## src/rtl/debam_pkg.sv

```systemverilog
// Shared types and default widths for the DeBAM product accumulator.
package debam_pkg;

   localparam int DEBAM_N     = 16;  // multiplier operand width
   localparam int DEBAM_ACC_W = 40;  // accumulator width
   localparam int DEBAM_CNT_W = 8;   // product-count width

   typedef enum logic {
      ACCUM = 1'b0,
      DONE  = 1'b1
   } debam_acc_state_t;

endpackage

```

## src/rtl/debam_prod_stage.sv

```systemverilog
// S1 capture register for multiplier products: one-entry buffer that
// holds its contents while S2 is not draining it.
module debam_prod_stage #(
   parameter int W = 32
) (
   input  logic         clk,
   input  logic         rst_n,
   input  logic         in_valid,
   output logic         in_ready,
   input  logic [W-1:0] in_product,
   input  logic         in_last,
   input  logic         drain,
   output logic         s1_valid,
   output logic [W-1:0] s1_prod,
   output logic         s1_last
);

   logic accept;

   // A slot frees up either because it is empty or because S2 takes it this cycle.
   assign in_ready = !s1_valid || drain;
   assign accept   = in_valid && in_ready;

   // Occupancy flag: capture wins over drain so back-to-back products stream.
   always_ff @(posedge clk or negedge rst_n) begin
      if (!rst_n)
         s1_valid <= 1'b0;
      else if (accept)
         s1_valid <= 1'b1;
      else if (drain)
         s1_valid <= 1'b0;
   end

   // Payload is only loaded on an accept, otherwise held.
   always_ff @(posedge clk or negedge rst_n) begin
      if (!rst_n) begin
         s1_prod <= '0;
         s1_last <= 1'b0;
      end else if (accept) begin
         s1_prod <= in_product;
         s1_last <= in_last;
      end
   end

endmodule

```

## src/rtl/debam_accumulator.sv

```systemverilog
// Group accumulator behind the DeBAM multiplier. Products are registered in
// S1, summed in S2 until a 'last' marker, then the group sum / count /
// overflow flag are held on a valid/ready output.
// Build option: DEBAM_ACC_SATURATE_EN -- saturate the sum on carry-out
// instead of wrapping.
module debam_accumulator
   import debam_pkg::*;
#(
   parameter int N     = DEBAM_N,
   parameter int ACC_W = DEBAM_ACC_W,
   parameter int CNT_W = DEBAM_CNT_W
) (
   input  logic             clk,
   input  logic             rst_n,
   input  logic             in_valid,
   output logic             in_ready,
   input  logic [2*N-1:0]   in_product,
   input  logic             in_last,
   output logic             out_valid,
   input  logic             out_ready,
   output logic [ACC_W-1:0] out_acc,
   output logic [CNT_W-1:0] out_count,
   output logic             out_ovf
);

   generate
      if (ACC_W < 2*N) begin : g_bad_acc_w
         $error("debam_accumulator: ACC_W must be >= 2*N");
      end
   endgenerate

   debam_acc_state_t state, state_nxt;

   logic [ACC_W-1:0] acc, acc_nxt;
   logic [CNT_W-1:0] cnt, cnt_nxt;
   logic             ovf, ovf_nxt;

   logic             s1_valid;
   logic [2*N-1:0]   s1_prod;
   logic             s1_last;
   logic             drain;
   logic [ACC_W:0]   sum;
   logic             carry;

   // S1 only empties into S2 while collecting a group.
   assign drain = s1_valid && (state == ACCUM);

   debam_prod_stage #(
      .W (2*N)
   ) u_prod_stage (
      .clk        (clk),
      .rst_n      (rst_n),
      .in_valid   (in_valid),
      .in_ready   (in_ready),
      .in_product (in_product),
      .in_last    (in_last),
      .drain      (drain),
      .s1_valid   (s1_valid),
      .s1_prod    (s1_prod),
      .s1_last    (s1_last)
   );

   // One extra bit catches the carry-out of the ACC_W-bit add.
   assign sum   = {1'b0, acc} + (ACC_W+1)'(s1_prod);
   assign carry = sum[ACC_W];

   // State register.
   always_ff @(posedge clk or negedge rst_n) begin
      if (!rst_n)
         state <= ACCUM;
      else
         state <= state_nxt;
   end

   // Next-state, accumulator update and output handshake.
   always_comb begin
      state_nxt = state;
      acc_nxt   = acc;
      cnt_nxt   = cnt;
      ovf_nxt   = ovf;
      out_valid = 1'b0;
      case (state)
         ACCUM: begin
            if (s1_valid) begin
`ifdef DEBAM_ACC_SATURATE_EN
               // Once pinned at all-ones, any further add carries again (or adds 0).
               acc_nxt = (carry || ovf) ? '1 : sum[ACC_W-1:0];
`else
               acc_nxt = sum[ACC_W-1:0];
`endif
               cnt_nxt = (&cnt) ? cnt : cnt + CNT_W'(1);
               ovf_nxt = ovf | carry;
               if (s1_last)
                  state_nxt = DONE;
            end
         end
         DONE: begin
            out_valid = 1'b1;
            if (out_ready) begin
               acc_nxt   = '0;
               cnt_nxt   = '0;
               ovf_nxt   = 1'b0;
               state_nxt = ACCUM;
            end
         end
         default: state_nxt = ACCUM;
      endcase
   end

   // Accumulator registers; frozen through DONE until the result is taken.
   always_ff @(posedge clk or negedge rst_n) begin
      if (!rst_n) begin
         acc <= '0;
         cnt <= '0;
         ovf <= 1'b0;
      end else begin
         acc <= acc_nxt;
         cnt <= cnt_nxt;
         ovf <= ovf_nxt;
      end
   end

   assign out_acc   = acc;
   assign out_count = cnt;
   assign out_ovf   = ovf;

endmodule
```

## config.mk

```make
export PLATFORM = ihp-sg13g2
export DESIGN_NAME = debam_accumulator
export DESIGN_NICKNAME = d
export VERILOG_FILES = /design/src/rtl/debam_pkg.sv /design/src/rtl/debam_prod_stage.sv /design/src/rtl/debam_accumulator.sv
export SDC_FILE = /design/constraint.sdc
export NUM_CORES = 1
export LEC_CHECK = 0
export BUFFER_PORTS_ARGS = -buffer_cell sg13g2_buf_2
export CAP_MARGIN = 0
export CORE_UTILIZATION = 50
export DETAILED_ROUTE_END_ITERATION = 16
export PLACE_DENSITY = 0.77
export SLEW_MARGIN = 30
export SYNTH_ARGS = -nofsm -noshare
export SYNTH_HDL_FRONTEND = slang
export SYNTH_HIERARCHICAL = 1
export SYNTH_SLANG_ARGS = --single-unit
```

## constraint.sdc

```tcl
create_clock -name clk -period 4.3 [get_ports clk]
set_input_delay 0.43 -clock clk [delete_from_list [all_inputs] [get_ports clk]]
set_output_delay 0.43 -clock clk [all_outputs]
set_load 0.01 [all_outputs]
```

After elaboration in Yosys (flattened, before gate mapping):

Index checks and enable logic that the tools add are counted.

* bits of input ports: 37
* flip-flop bits (word level): 84
* output and inout bits: 51
* logic and storage cells: 39

* mux-type cells: 17
* equality and inequality tests: 3
* bitwise logic cells: 2
* $add $sub $neg: 2
* reduce and logical (&&, ||, !) cells: 8

Operators by type and width (count)
* 40-bit 2-to-1 mux: 2
* 40-bit one-hot mux with 2 select lines: 1
* 40-bit by 32-bit adder with 41-bit output: 1
* 8-bit 2-to-1 mux: 3
* 8-bit one-hot mux with 2 select lines: 1
* 8-bit by 1-bit adder with 8-bit output, second input constant: 1
* 1-bit 2-to-1 mux: 8
* 8-bit AND reduction: 1
* 2-bit inequality test, second input constant: 2
* 1-bit one-hot mux with 2 select lines: 2
* 3-bit AND reduction: 1
* 1-bit logical AND: 2
* 2-bit by 1-bit inequality test with 1-bit output, second input constant: 1
* 2-bit AND reduction: 1
* 2-bit nonzero test: 1
* 1-bit zero test: 1
* 1-bit logical OR: 1
* 1-bit inverter: 1
* 1-bit OR: 1

Depth between registers and ports, before layout:

Gate-level depths: netlist of run 1.

* word-level depth: 5
* gate-level depth with buffers: 13
* depth with buffers taken out: 11

By module:

The synthesis of run 1 kept the hierarchy.

Modules (own cells, without submodules)
* debam_accumulator: instances 1, seq. area each 2449.4 um^2, area each 7556.4 um^2, cells each 572
* debam_prod_stage: instances 1, seq. area each 1665.6 um^2, area each 2375.0 um^2, cells each 73

Worst setup path before layout of run 1:

OpenSTA, ideal clock, no wires.

* path kind: register -> register
* start: reg acc[11] (netlist: out_acc[11])
* end: reg acc[39] (netlist: out_acc[39])
* library setup time: 124 ps
* data arrival time: 1779 ps
* clock period less this slack: 1903 ps
* data required time: 4176 ps
* path buffers: 2
* slack: 2397 ps
* cell stages (with the launch flop): 14
* cell sequence: dfrbpq_1 > buf_8 > and2_1 > or4_1 > or4_1 > a21oi_2 > a21o_2 > nand4_1 > a21o_1 > a21o_1 > buf_4 > nor4_2 > xnor2_1 > nor2_1

* longest elaborated chain between the ends: 3

Ends and longest elaborated chain
* start, declared: line debam_accumulator.sv:34 `logic [ACC_W-1:0] acc, acc_nxt;`
* start signal, assigned: line debam_accumulator.sv:117 `acc <= acc_nxt;`
* 40-bit by 32-bit adder with 41-bit output: line debam_accumulator.sv:64 `assign sum = {1'b0, acc} + (ACC_W+1)'(s1_prod);`
* 40-bit 2-to-1 mux: line debam_accumulator.sv:84 `if (s1_valid) begin`
* 40-bit one-hot mux with 2 select lines: line debam_accumulator.sv:82 `case (state)`

Every way passes these cells. The select of a mux whose other input is x is not followed.
A chain may end at the register's enable or synchronous reset.

Worst setup path in the final report of run 1:

* start: reg acc[0] (netlist: out_acc[0])
* end: reg acc[23] (netlist: out_acc[23])

The elaborated chain is that of the path after synthesis.

==> results.cfg, run 1 <==
[layout]
fillers = 1011
fin_area_um2 = 11450
n_antenna_cell = 0
drive_above_1_share_pct = 15.16
final_cell_mix = 87 x buf_2, 84 x dfrbpq_1, 69 x o21ai_1
area_growth_pct = 15.27
final_util_pct = 59.82
layout.nets = 792
mostFrequentLayoutCell = buf_2

[sta]
period_needed_ns = 2.177
tightest_slew_ns = 0.3374
hold_violations = 0
slew_viol_final = 0
setup_ws_ns = 2.123
max_freq_mhz = 459.3
finalSetupViolations = 0
slew_headroom_pct = 86.54
rsz0062_at_grt = false
drv_fanout = 1
fin_skew_ns = 0.005415
fin_setup_tns_ns = 0
fin_crit_sh_pct = 50.64

[floorplan]
rows = 36
die_w_um = 175.9
dieHeight_um = 175.9
die_area_um2 = 30950
n_tap_cell = 0
start_util_pct = 51.90
num_io_pins = 88
core_um2 = 19140

[setup_path]
path_depth = 11
regToRegEndpoint = out_acc[23]$_DFFE_PN0P_
critPathTopFamily = compound AO/OA/AOI/OAI gates
cp_data_required_time_ns = 4.46
reg2reg_from = out_acc[0]$_DFFE_PN0P_
reg2reg_depth = 11
crit_fanout = 5
critPathLaunchType = flip-flop
r2r_slack_ns = 2.12
crit_arrival_ns = 2.34
critical_path_buf_inv_count = 0
cpPeakStageDelay_ns = 0.25
crit_chain = a21o_2, a221oi_1, o21ai_1, a21o_2, a21o_2, and3_1, o21ai_1, nand3b_1, o21ai_1, or3_1, nand4_1
slowest_stage = a221oi_1
end_kind = flip-flop
crit_type = flip-flop to flip-flop

[outcome]
violations = fanout limit
status = finished, violations left

[grt]
antenna_found_initial = 0
grt_pass1_vias = 5099
overflow = 0
grt_max_degree = 17
gr-usage-all-layers_pct = 9.076
grt_first_pass_wirelength_mm = 32.67

[route]
vias = 4954
wl_mm = 20.23
drt_pass1_iterations = 5
drt_iter0_drc = 290
drc = 0
viasPerCell = 6.476
wire_per_inst_um = 26.45
ant_nets = 0

[hold_path]
hp-class = flip-flop to flip-flop
min_path_cells = 2
hold_path_end = out_ovf$_DFFE_PN0P_
hp-start = out_ovf$_DFFE_PN0P_

[clocking]
clk_latency_ns = 0.30
clock-root-buffer = buf_8
cts_hold_buf = 0
cts_max_level = 4
cts.sinks = 84
post_cts_resized = 0
postCtsSetupBuffers = 0
cts_tree = built
clk_path_buf_depth = 2
numCtsBuffers = 17
clk_pin_slew_ns = 0.03

[power]
finalPower_uw = 4579
ir_worst_vdd_mv = 4.557
powerDensity_nw_per_um2 = 400.0
switching_share_pct = 35.36
power_frac_seq_pct = 39.9
p_sw_uw = 1619
internal_power_uw = 2959
leakage_uw = 0.5501
clkPwrFrac_pct = 18.0
comb_power_share_pct = 42.1

[placed_design]
port_buffers = 87
hpwlAfterDp_mm = 15.66
place_congestion = 0.5266
dp_slack_ns = 2.173
place_area_um2 = 10630

[logic_synthesis]
ys_warn_count = 4
syn_nets = 682
ys_types = 35
synth-main-ff-cell = dfrbpq_1
syn_inst = 645
synth_area_um2 = 9932
synth_top_area_cell = dfrbpq_1
synth_top_area_share_pct = 41.43
ys_seq_elements = 84
avgSynthCellArea_um2 = 15.40
yosys-top-cells-area = dfrbpq_1 41%, mux2_1 6.6%, o21ai_1 6.3%, xnor2_1 4.7%, nand2_1 3.7%
seq_area_frac_synth_pct = 41.43

[job]
drv_cap = 0
-- synth_stat cells (18+ instances only) --
library cell	instances
xor2_1	19
xnor2_1	32
o21ai_1	69
nand3_1	18
dfrbpq_1	84
or2_1	20
nand2_1	51
nor2_1	47
inv_1	39
buf_1	28
mux2_1	36
a21oi_1	35
-- cell families (layout without fill, tap and decap cells) --
group | after synthesis | after routing | share of synthesized area (%)
buf+inv | 81 | 201 | 6.376
compound gates | 153 | 153 | 15.85
xor+xnor | 51 | 51 | 7.454
mux | 39 | 39 | 7.180
flops | 84 | 84 | 41.43
simple gates | 237 | 237 | 21.70
-- worst reg2reg max path: stages, from the launching register on --
cell      delay, ns
dfrbpq_1       0.21
a21o_2         0.16
a221oi_1       0.25
o21ai_1        0.22
a21o_2         0.20
a21o_2         0.17
and3_1         0.10
o21ai_1        0.11
nand3b_1       0.20
o21ai_1        0.19
or3_1          0.13
nand4_1        0.11
-- state kept, by name (all words and copies together) (netlist names) --
name	cells
out_acc	40
out_count	8
out_ovf	1
u_prod_stage/s1_valid	1
u_prod_stage/s1_prod	32
state	1
u_prod_stage/s1_last	1
-- through the flow --
step           std cells  hold slack [ns]
2_1_floorplan        645           0.2869
6_report             765           0.2892
4_1_cts              765           0.2847
5_1_grt              765           0.2979
3_5_place_dp         736           0.2830
3_3_place_gp         736           0.2841
-- worst max-delay path by stage --
stage	from	to
after floorplan	out_acc[11]$_DFFE_PN0P_	out_acc[39]$_DFFE_PN0P_
after global placement	out_acc[11]$_DFFE_PN0P_	out_acc[39]$_DFFE_PN0P_
after detailed placement	out_acc[0]$_DFFE_PN0P_	out_acc[18]$_DFFE_PN0P_
after CTS	out_acc[0]$_DFFE_PN0P_	out_acc[23]$_DFFE_PN0P_
after global routing	out_acc[0]$_DFFE_PN0P_	out_acc[23]$_DFFE_PN0P_
final	out_acc[0]$_DFFE_PN0P_	out_acc[23]$_DFFE_PN0P_
-- layout make-up --
class                           count  area [um2]  area share, %
Inverter                           39       212.3          1.854
Clock buffer                       17       749.3          6.545
Sequential cell                    84        4115          35.94
Timing Repair Buffer              133        1123          9.810
Multi-Input combinational cell    480        5184          45.28
Clock inverter                     12       65.32         0.5705
-- layer usage --
metal | global-route usage (%) | wire (um) | vias up
Metal5 | 0 | 7 | -
Metal4 | 0.1457 | 707 | 2
Metal3 | 13.88 | 8734 | 141
Metal2 | 23.33 | 10780 | 2266
Metal1 | - | - | 2545
-- power by group through the flow --
stage               registers (uW)  clock network (uW)  logic [uW]
finish                        1830                 823        1930
global route                  1870                 866        2160
CTS                           1820                 835        1920
detailed placement            1830                   0        1900
global placement              1820                   0        1830
floorplan                     1730                   0        1520
Power figures use the tool's default switching activity.
==> inputs of run 2 (changes only) <==
--- a/config.mk
+++ b/config.mk
@@ -5,11 +5,12 @@
 export SDC_FILE = /design/constraint.sdc
 export NUM_CORES = 1
 export LEC_CHECK = 0
+export ABC_AREA = 1
 export BUFFER_PORTS_ARGS = -buffer_cell sg13g2_buf_2
 export CAP_MARGIN = 0
 export CORE_UTILIZATION = 50
 export DETAILED_ROUTE_END_ITERATION = 16
-export PLACE_DENSITY = 0.77
+export PLACE_DENSITY = 0.81
 export SLEW_MARGIN = 30
 export SYNTH_ARGS = -nofsm -noshare
 export SYNTH_HDL_FRONTEND = slang
==> constraint.sdc (replaced) <==
create_clock -name clk -period 1.8 [get_ports clk]
set_input_delay 0.18 -clock clk [delete_from_list [all_inputs] [get_ports clk]]
set_output_delay 0.18 -clock clk [all_outputs]
set_load 0.01 [all_outputs]
==> results.cfg, run 2 <==
[floorplan]
n_tap_cell = 0
num_io_pins = 88
core_um2 = 17970
die_w_um = 171.3
rows = 35
start_util_pct = 51.70
die_area_um2 = 29350
dieHeight_um = 171.3

[logic_synthesis]
avgSynthCellArea_um2 = 13.31
yosys-top-cells-area = dfrbpq_1 44%, nand2_2 9.5%, nand2_1 8.9%, nor2_1 6.2%, a21oi_1 6.1%
synth_common_cells = 114 x nand2_1, 93 x inv_1, 84 x dfrbpq_1
yosysMostFrequentCell = nand2_1
ys_warn_count = 4
synth-main-ff-cell = dfrbpq_1
seq_area_frac_synth_pct = 44.29
synth_top_area_share_pct = 44.29
syn_inst = 698
ys_seq_elements = 84
synth_area_um2 = 9292
ys_types = 25
synth_top_area_cell = dfrbpq_1
syn_nets = 735

[grt]
grt_first_pass_wirelength_mm = 32.50
grt_pass1_vias = 5262
gr-usage-all-layers_pct = 9.542
overflow = 0
antenna_found_initial = 0
grt_max_degree = 17

[clocking]
cts_tree = built
clk_pin_slew_ns = 0.04
numCtsBuffers = 17
clk_path_buf_depth = 2
clk_latency_ns = 0.34
cts_max_level = 4
cts.sinks = 84
clock-root-buffer = buf_4

[sta]
tightest_slew_ns = 0.2758
max_freq_mhz = 471.9
setup_ws_ns = -0.3192
fin_crit_sh_pct = 117.7
fin_skew_ns = 0.009502
hold_violations = 0
rsz0062_at_grt = true
drv_fanout = 1
finalSetupViolations = 24
slew_viol_final = 0
period_needed_ns = 2.119
slew_headroom_pct = 89.00

[setup_path]
regToRegEndpoint = out_acc[29]$_DFFE_PN0P_
cp_data_required_time_ns = 2.02
cpPeakStageDelay_ns = 0.19
reg2reg_depth = 29
reg2reg_from = out_acc[0]$_DFFE_PN0P_
crit_top_cell = nand2_2
crit_fanout = 5
r2r_slack_ns = -0.32
end_kind = flip-flop
critPathLaunchType = flip-flop
slowest_stage = dfrbpq_2
crit_path_start = out_acc[0]$_DFFE_PN0P_
crit_type = flip-flop to flip-flop
crit_arrival_ns = 2.34

[hold_path]
hp-start = in_product[3]
min_path_cells = 3
hold_path_end = u_prod_stage/s1_prod[3]$_DFFE_PN0P_
hp-class = input port to flip-flop

[outcome]
status = finished, violations left
violations = fanout limit, setup timing

[route]
drt_iter0_drc = 271
ant_nets = 0
viasPerCell = 5.735
wl_mm = 20.48
vias = 5311
drc = 0
wire_per_inst_um = 22.11
drt_pass1_iterations = 5

[layout]
fillers = 933
stdcell_count = 926
mostFrequentLayoutCell = buf_1
largest_reg_flops = 40
drive_above_1_share_pct = 26.35
area_growth_pct = 23.71
multiInputGateArea_um2 = 4598
final_cell_mix = 112 x buf_1, 105 x nand2_2, 104 x inv_1
register_area_um2 = 4122
layout.nets = 953
n_antenna_cell = 0

[power]
powerDensity_nw_per_um2 = 837.2
ir_worst_vdd_mv = 16.42
finalPower_uw = 9623
leakage_uw = 0.4757

[job]
drv_cap = 0

[placed_design]
port_buffers = 87
hpwlAfterDp_mm = 15.58
place_congestion = 0.4817
dp.cells = 857
run 2: cells by family (layout without fill, tap and decap cells):
| logic type | Yosys count | in the layout | synth area share [%] |
|---|---|---|---|
| AO/OA/AOI/OAI | 123 | 123 | 12.42 |
| XOR/XNOR | 6 | 6 | 0.9373 |
| buffers and inverters | 112 | 340 | 7.889 |
| flip-flops | 84 | 84 | 44.29 |
| AND/OR/NAND/NOR | 373 | 373 | 34.47 |
run 2: through the flow:
step           setup TNS, ns  setup WS [ns]  util (%)  instance area (um2)  hold slack, ns
5_1_grt               -10.48        -0.5278     63.96                11490       0.0002028
3_5_place_dp          -3.391        -0.2470     58.86                10580          0.2833
2_1_floorplan         -1.155        -0.1647         -                 9353          0.2656
3_3_place_gp          -1.850        -0.1510     58.86                10580          0.2828
6_report              -5.394        -0.3192     63.96                11490         0.02196
4_1_cts               -2.973        -0.2113     63.60                11430        0.006348
run 2: report_power, final:
part / switching, uW / internal, uW / total, uW
registers: 424 / 3640 / 4060
clock network: 520 / 691 / 1210
logic: 2650 / 1700 / 4350
total: 3590 / 6030 / 9620
run 2: worst max-delay path: cells and delay by family, from the launching register on:
family	cells	cell delay [ns]
AOI/OAI and AO/OA	1	0.14
DFF	1	0.19
and+or+nand+nor	26	1.47
buffers and inverters	2	0.20
run 2: worst max path at each step:
stage / slack (ns) / end / cells after the start
6_report: -0.32 / out_acc[29]$_DFFE_PN0P_ / 29
5_1_grt: -0.53 / out_acc[39]$_DFFE_PN0P_ / 26
4_1_cts: -0.21 / out_acc[39]$_DFFE_PN0P_ / 25
3_5_place_dp: -0.25 / out_acc[39]$_DFFE_PN0P_ / 25
3_3_place_gp: -0.15 / out_acc[39]$_DFFE_PN0P_ / 25
2_1_floorplan: -0.16 / out_acc[39]$_DFFE_PN0P_ / 25
run 2: final cells by class:
cell class	count	share of cell area, %
timing repair buffer	217	15.67
sequential	84	35.86
inverter	94	4.483
multi-input combinational	502	40.00
clock inverter	12	0.5683
clock buffer	17	3.410
run 2: metal layers:
metal | GRT usage [%] | routed length, um | part of all wire (%)
Metal5 | 0 | 21 | 0.10
Metal4 | 0.7453 | 1332 | 6.5
Metal3 | 14.19 | 8431 | 41
Metal2 | 24.41 | 10690 | 52
run 2: repair_timing:
item,in CTS,in global routing
setup buffers,44,11
gates resized for setup,18,21
hold endpoints to repair,3,2
endpoints found under the setup margin,23,28
pin swaps,9,9
hold buffers,3,2
==> inputs of run 3 (changes only) <==
--- a/config.mk
+++ b/config.mk
@@ -11,8 +11,7 @@
 export CORE_UTILIZATION = 50
 export DETAILED_ROUTE_END_ITERATION = 16
 export PLACE_DENSITY = 0.81
-export SLEW_MARGIN = 30
+export SETUP_SLACK_MARGIN = 0.02
 export SYNTH_ARGS = -nofsm -noshare
 export SYNTH_HDL_FRONTEND = slang
-export SYNTH_HIERARCHICAL = 1
 export SYNTH_SLANG_ARGS = --single-unit
==> results.cfg, run 3 <==
[floorplan]
core_um2 = 16960
n_tap_cell = 0
dieHeight_um = 167.7
rows = 34
start_util_pct = 51.91
num_io_pins = 88
die_w_um = 167.7
die_area_um2 = 28130

[sta]
fin_crit_sh_pct = 121.1
whs_ns = 0.02412
finalSetupViolations = 24
setup_ws_ns = -0.3801
period_needed_ns = 2.180
drv_fanout = 1
max_freq_mhz = 458.7
slew_viol_final = 0
slew_headroom_pct = 82.70
rsz0062_at_grt = true
tightest_slew_ns = 0.4337
hold_violations = 0
fin_skew_ns = 0.004588

[layout]
largest_reg_flops = 40
multiInputGateArea_um2 = 4286
drive_above_1_share_pct = 20.23
fin_area_um2 = 11240
register_area_um2 = 4124
mostFrequentLayoutCell = buf_1
area_growth_pct = 27.67
final_cell_mix = 128 x buf_1, 99 x inv_1, 96 x buf_2
fillers = 854
layout.nets = 904
n_antenna_cell = 0

[setup_path]
crit_top_cell = nand2_2
r2r_slack_ns = -0.38
cpPeakStageDelay_ns = 0.19
slowest_stage = dfrbpq_2
crit_type = flip-flop to flip-flop
crit_fanout = 4
reg2reg_depth = 25
end_kind = flip-flop
crit_path_start = out_acc[0]$_DFFE_PN0P_
critPathLaunchType = flip-flop
reg2reg_from = out_acc[0]$_DFFE_PN0P_
crit_arrival_ns = 2.39
cp_data_required_time_ns = 2.01
regToRegEndpoint = out_acc[36]$_DFFE_PN0P_

[route]
viasPerCell = 5.734
wire_per_inst_um = 22.46
drc = 0
drt_iter0_drc = 245
ant_nets = 0
drt_pass1_iterations = 5
vias = 5046
wl_mm = 19.76

[clocking]
cts_tree = built
cts_max_level = 4
clk_latency_ns = 0.34
clk_pin_slew_ns = 0.04
clk_path_buf_depth = 2
numCtsBuffers = 17
clock-root-buffer = buf_4
cts.sinks = 84

[logic_synthesis]
syn_nets = 670
seq_area_frac_synth_pct = 46.72
ys_warn_count = 1
synth_common_cells = 120 x nand2_1, 87 x inv_1, 84 x dfrbpq_1
avgSynthCellArea_um2 = 13.91
synth_top_area_cell = dfrbpq_1
synth-main-ff-cell = dfrbpq_1
syn_inst = 633
ys_types = 25
yosys-top-cells-area = dfrbpq_1 47%, nand2_1 9.9%, nor2_1 6.8%, a21oi_1 6.6%, mux2_1 6.2%
synth_area_um2 = 8807
synth_top_area_share_pct = 46.72
yosysMostFrequentCell = nand2_1
ys_seq_elements = 84

[grt]
grt_first_pass_wirelength_mm = 31.74
antenna_found_initial = 0
overflow = 0
grt_pass1_vias = 5060
grt_max_degree = 17
gr-usage-all-layers_pct = 9.736

[placed_design]
place_area_um2 = 10150
hpwlAfterDp_mm = 14.33
dp_slack_ns = -0.3093
port_buffers = 87
place_congestion = 0.5098

[power]
ir_worst_vdd_mv = 18.90
finalPower_uw = 9672
leakage_uw = 0.4278
powerDensity_nw_per_um2 = 860.2

[outcome]
violations = fanout limit, setup timing
status = finished, violations left

[hold_path]
hold_path_end = u_prod_stage.s1_prod[5]$_DFFE_PN0P_
min_path_cells = 3
hp-class = input port to flip-flop
hp-start = in_product[5]

[job]
drv_cap = 0
## run 3: worst max-delay path by stage
stage	endpoint	slack, ns	cells past startpoint
floorplan	out_acc[39]$_DFFE_PN0P_	-0.15	25
global placement	out_acc[39]$_DFFE_PN0P_	-0.18	25
detailed placement	out_acc[39]$_DFFE_PN0P_	-0.31	25
CTS	out_acc[39]$_DFFE_PN0P_	-0.27	25
global route	out_acc[36]$_DFFE_PN0P_	-0.57	25
finish	out_acc[36]$_DFFE_PN0P_	-0.38	25
## run 3: timing repair
item / CTS / global route
pin swaps: 10 / 9
hold buffers: 1 / 1
gates resized for setup: 15 / 23
setup buffers: 68 / 13
endpoints found under the setup margin: 23 / 31
hold endpoints to repair: 1 / 1
## run 3: final cells by class
type,instances,share of cell area [%]
flip-flops and latches,84,36.68
clock inverters,12,0.5809
repair buffers,226,16.73
inverters,87,4.212
clock buffers,20,3.679
multi-input cells,451,38.12
## run 3: logic make-up (layout without fill, tap and decap cells)
| family | count (synthesis) | count (layout) | synth area share [%] |
|---|---|---|---|
| DFF | 84 | 84 | 46.72 |
| buffers and inverters | 98 | 345 | 6.304 |
| and+or+nand+nor | 293 | 293 | 26.66 |
| xor gates and xnor gates | 9 | 9 | 1.483 |
| AOI/OAI and AO/OA | 119 | 119 | 12.65 |
| muxes | 30 | 30 | 6.180 |
## run 3: metal layers
metal	up-vias	GRT usage, %	routed length, um
Metal2	2271	26.01	10340
Metal1	2579	-	-
Metal3	196	13.88	8167
Metal4	0	0.5669	1259
Metal5	-	0	0
## run 3: per-stage QoR
stage / std cells / TNS [ns] / utilization [%]
after CTS: 888 / -4.439 / 65.94
final: 880 / -5.206 / 66.28
after detailed placement: 788 / -3.921 / 59.81
after global routing: 880 / -10.10 / 66.28
after global placement: 788 / -1.569 / 59.81
after floorplan: 633 / -0.7757 / -
## run 3: worst max-delay path: cells and delay by family (launching register included)
family | cells | cell delay (ns)
AOI/OAI and AO/OA | 1 | 0.15
and+or+nand+nor | 22 | 1.48
buffers and inverters | 2 | 0.24
DFF | 1 | 0.19
## run 3: power by group
group	switching (uW)	total (uW)	internal (uW)
clock	514	1220	709
sequential	370	3910	3540
combinational	2560	4540	1980
total	3450	9670	6220
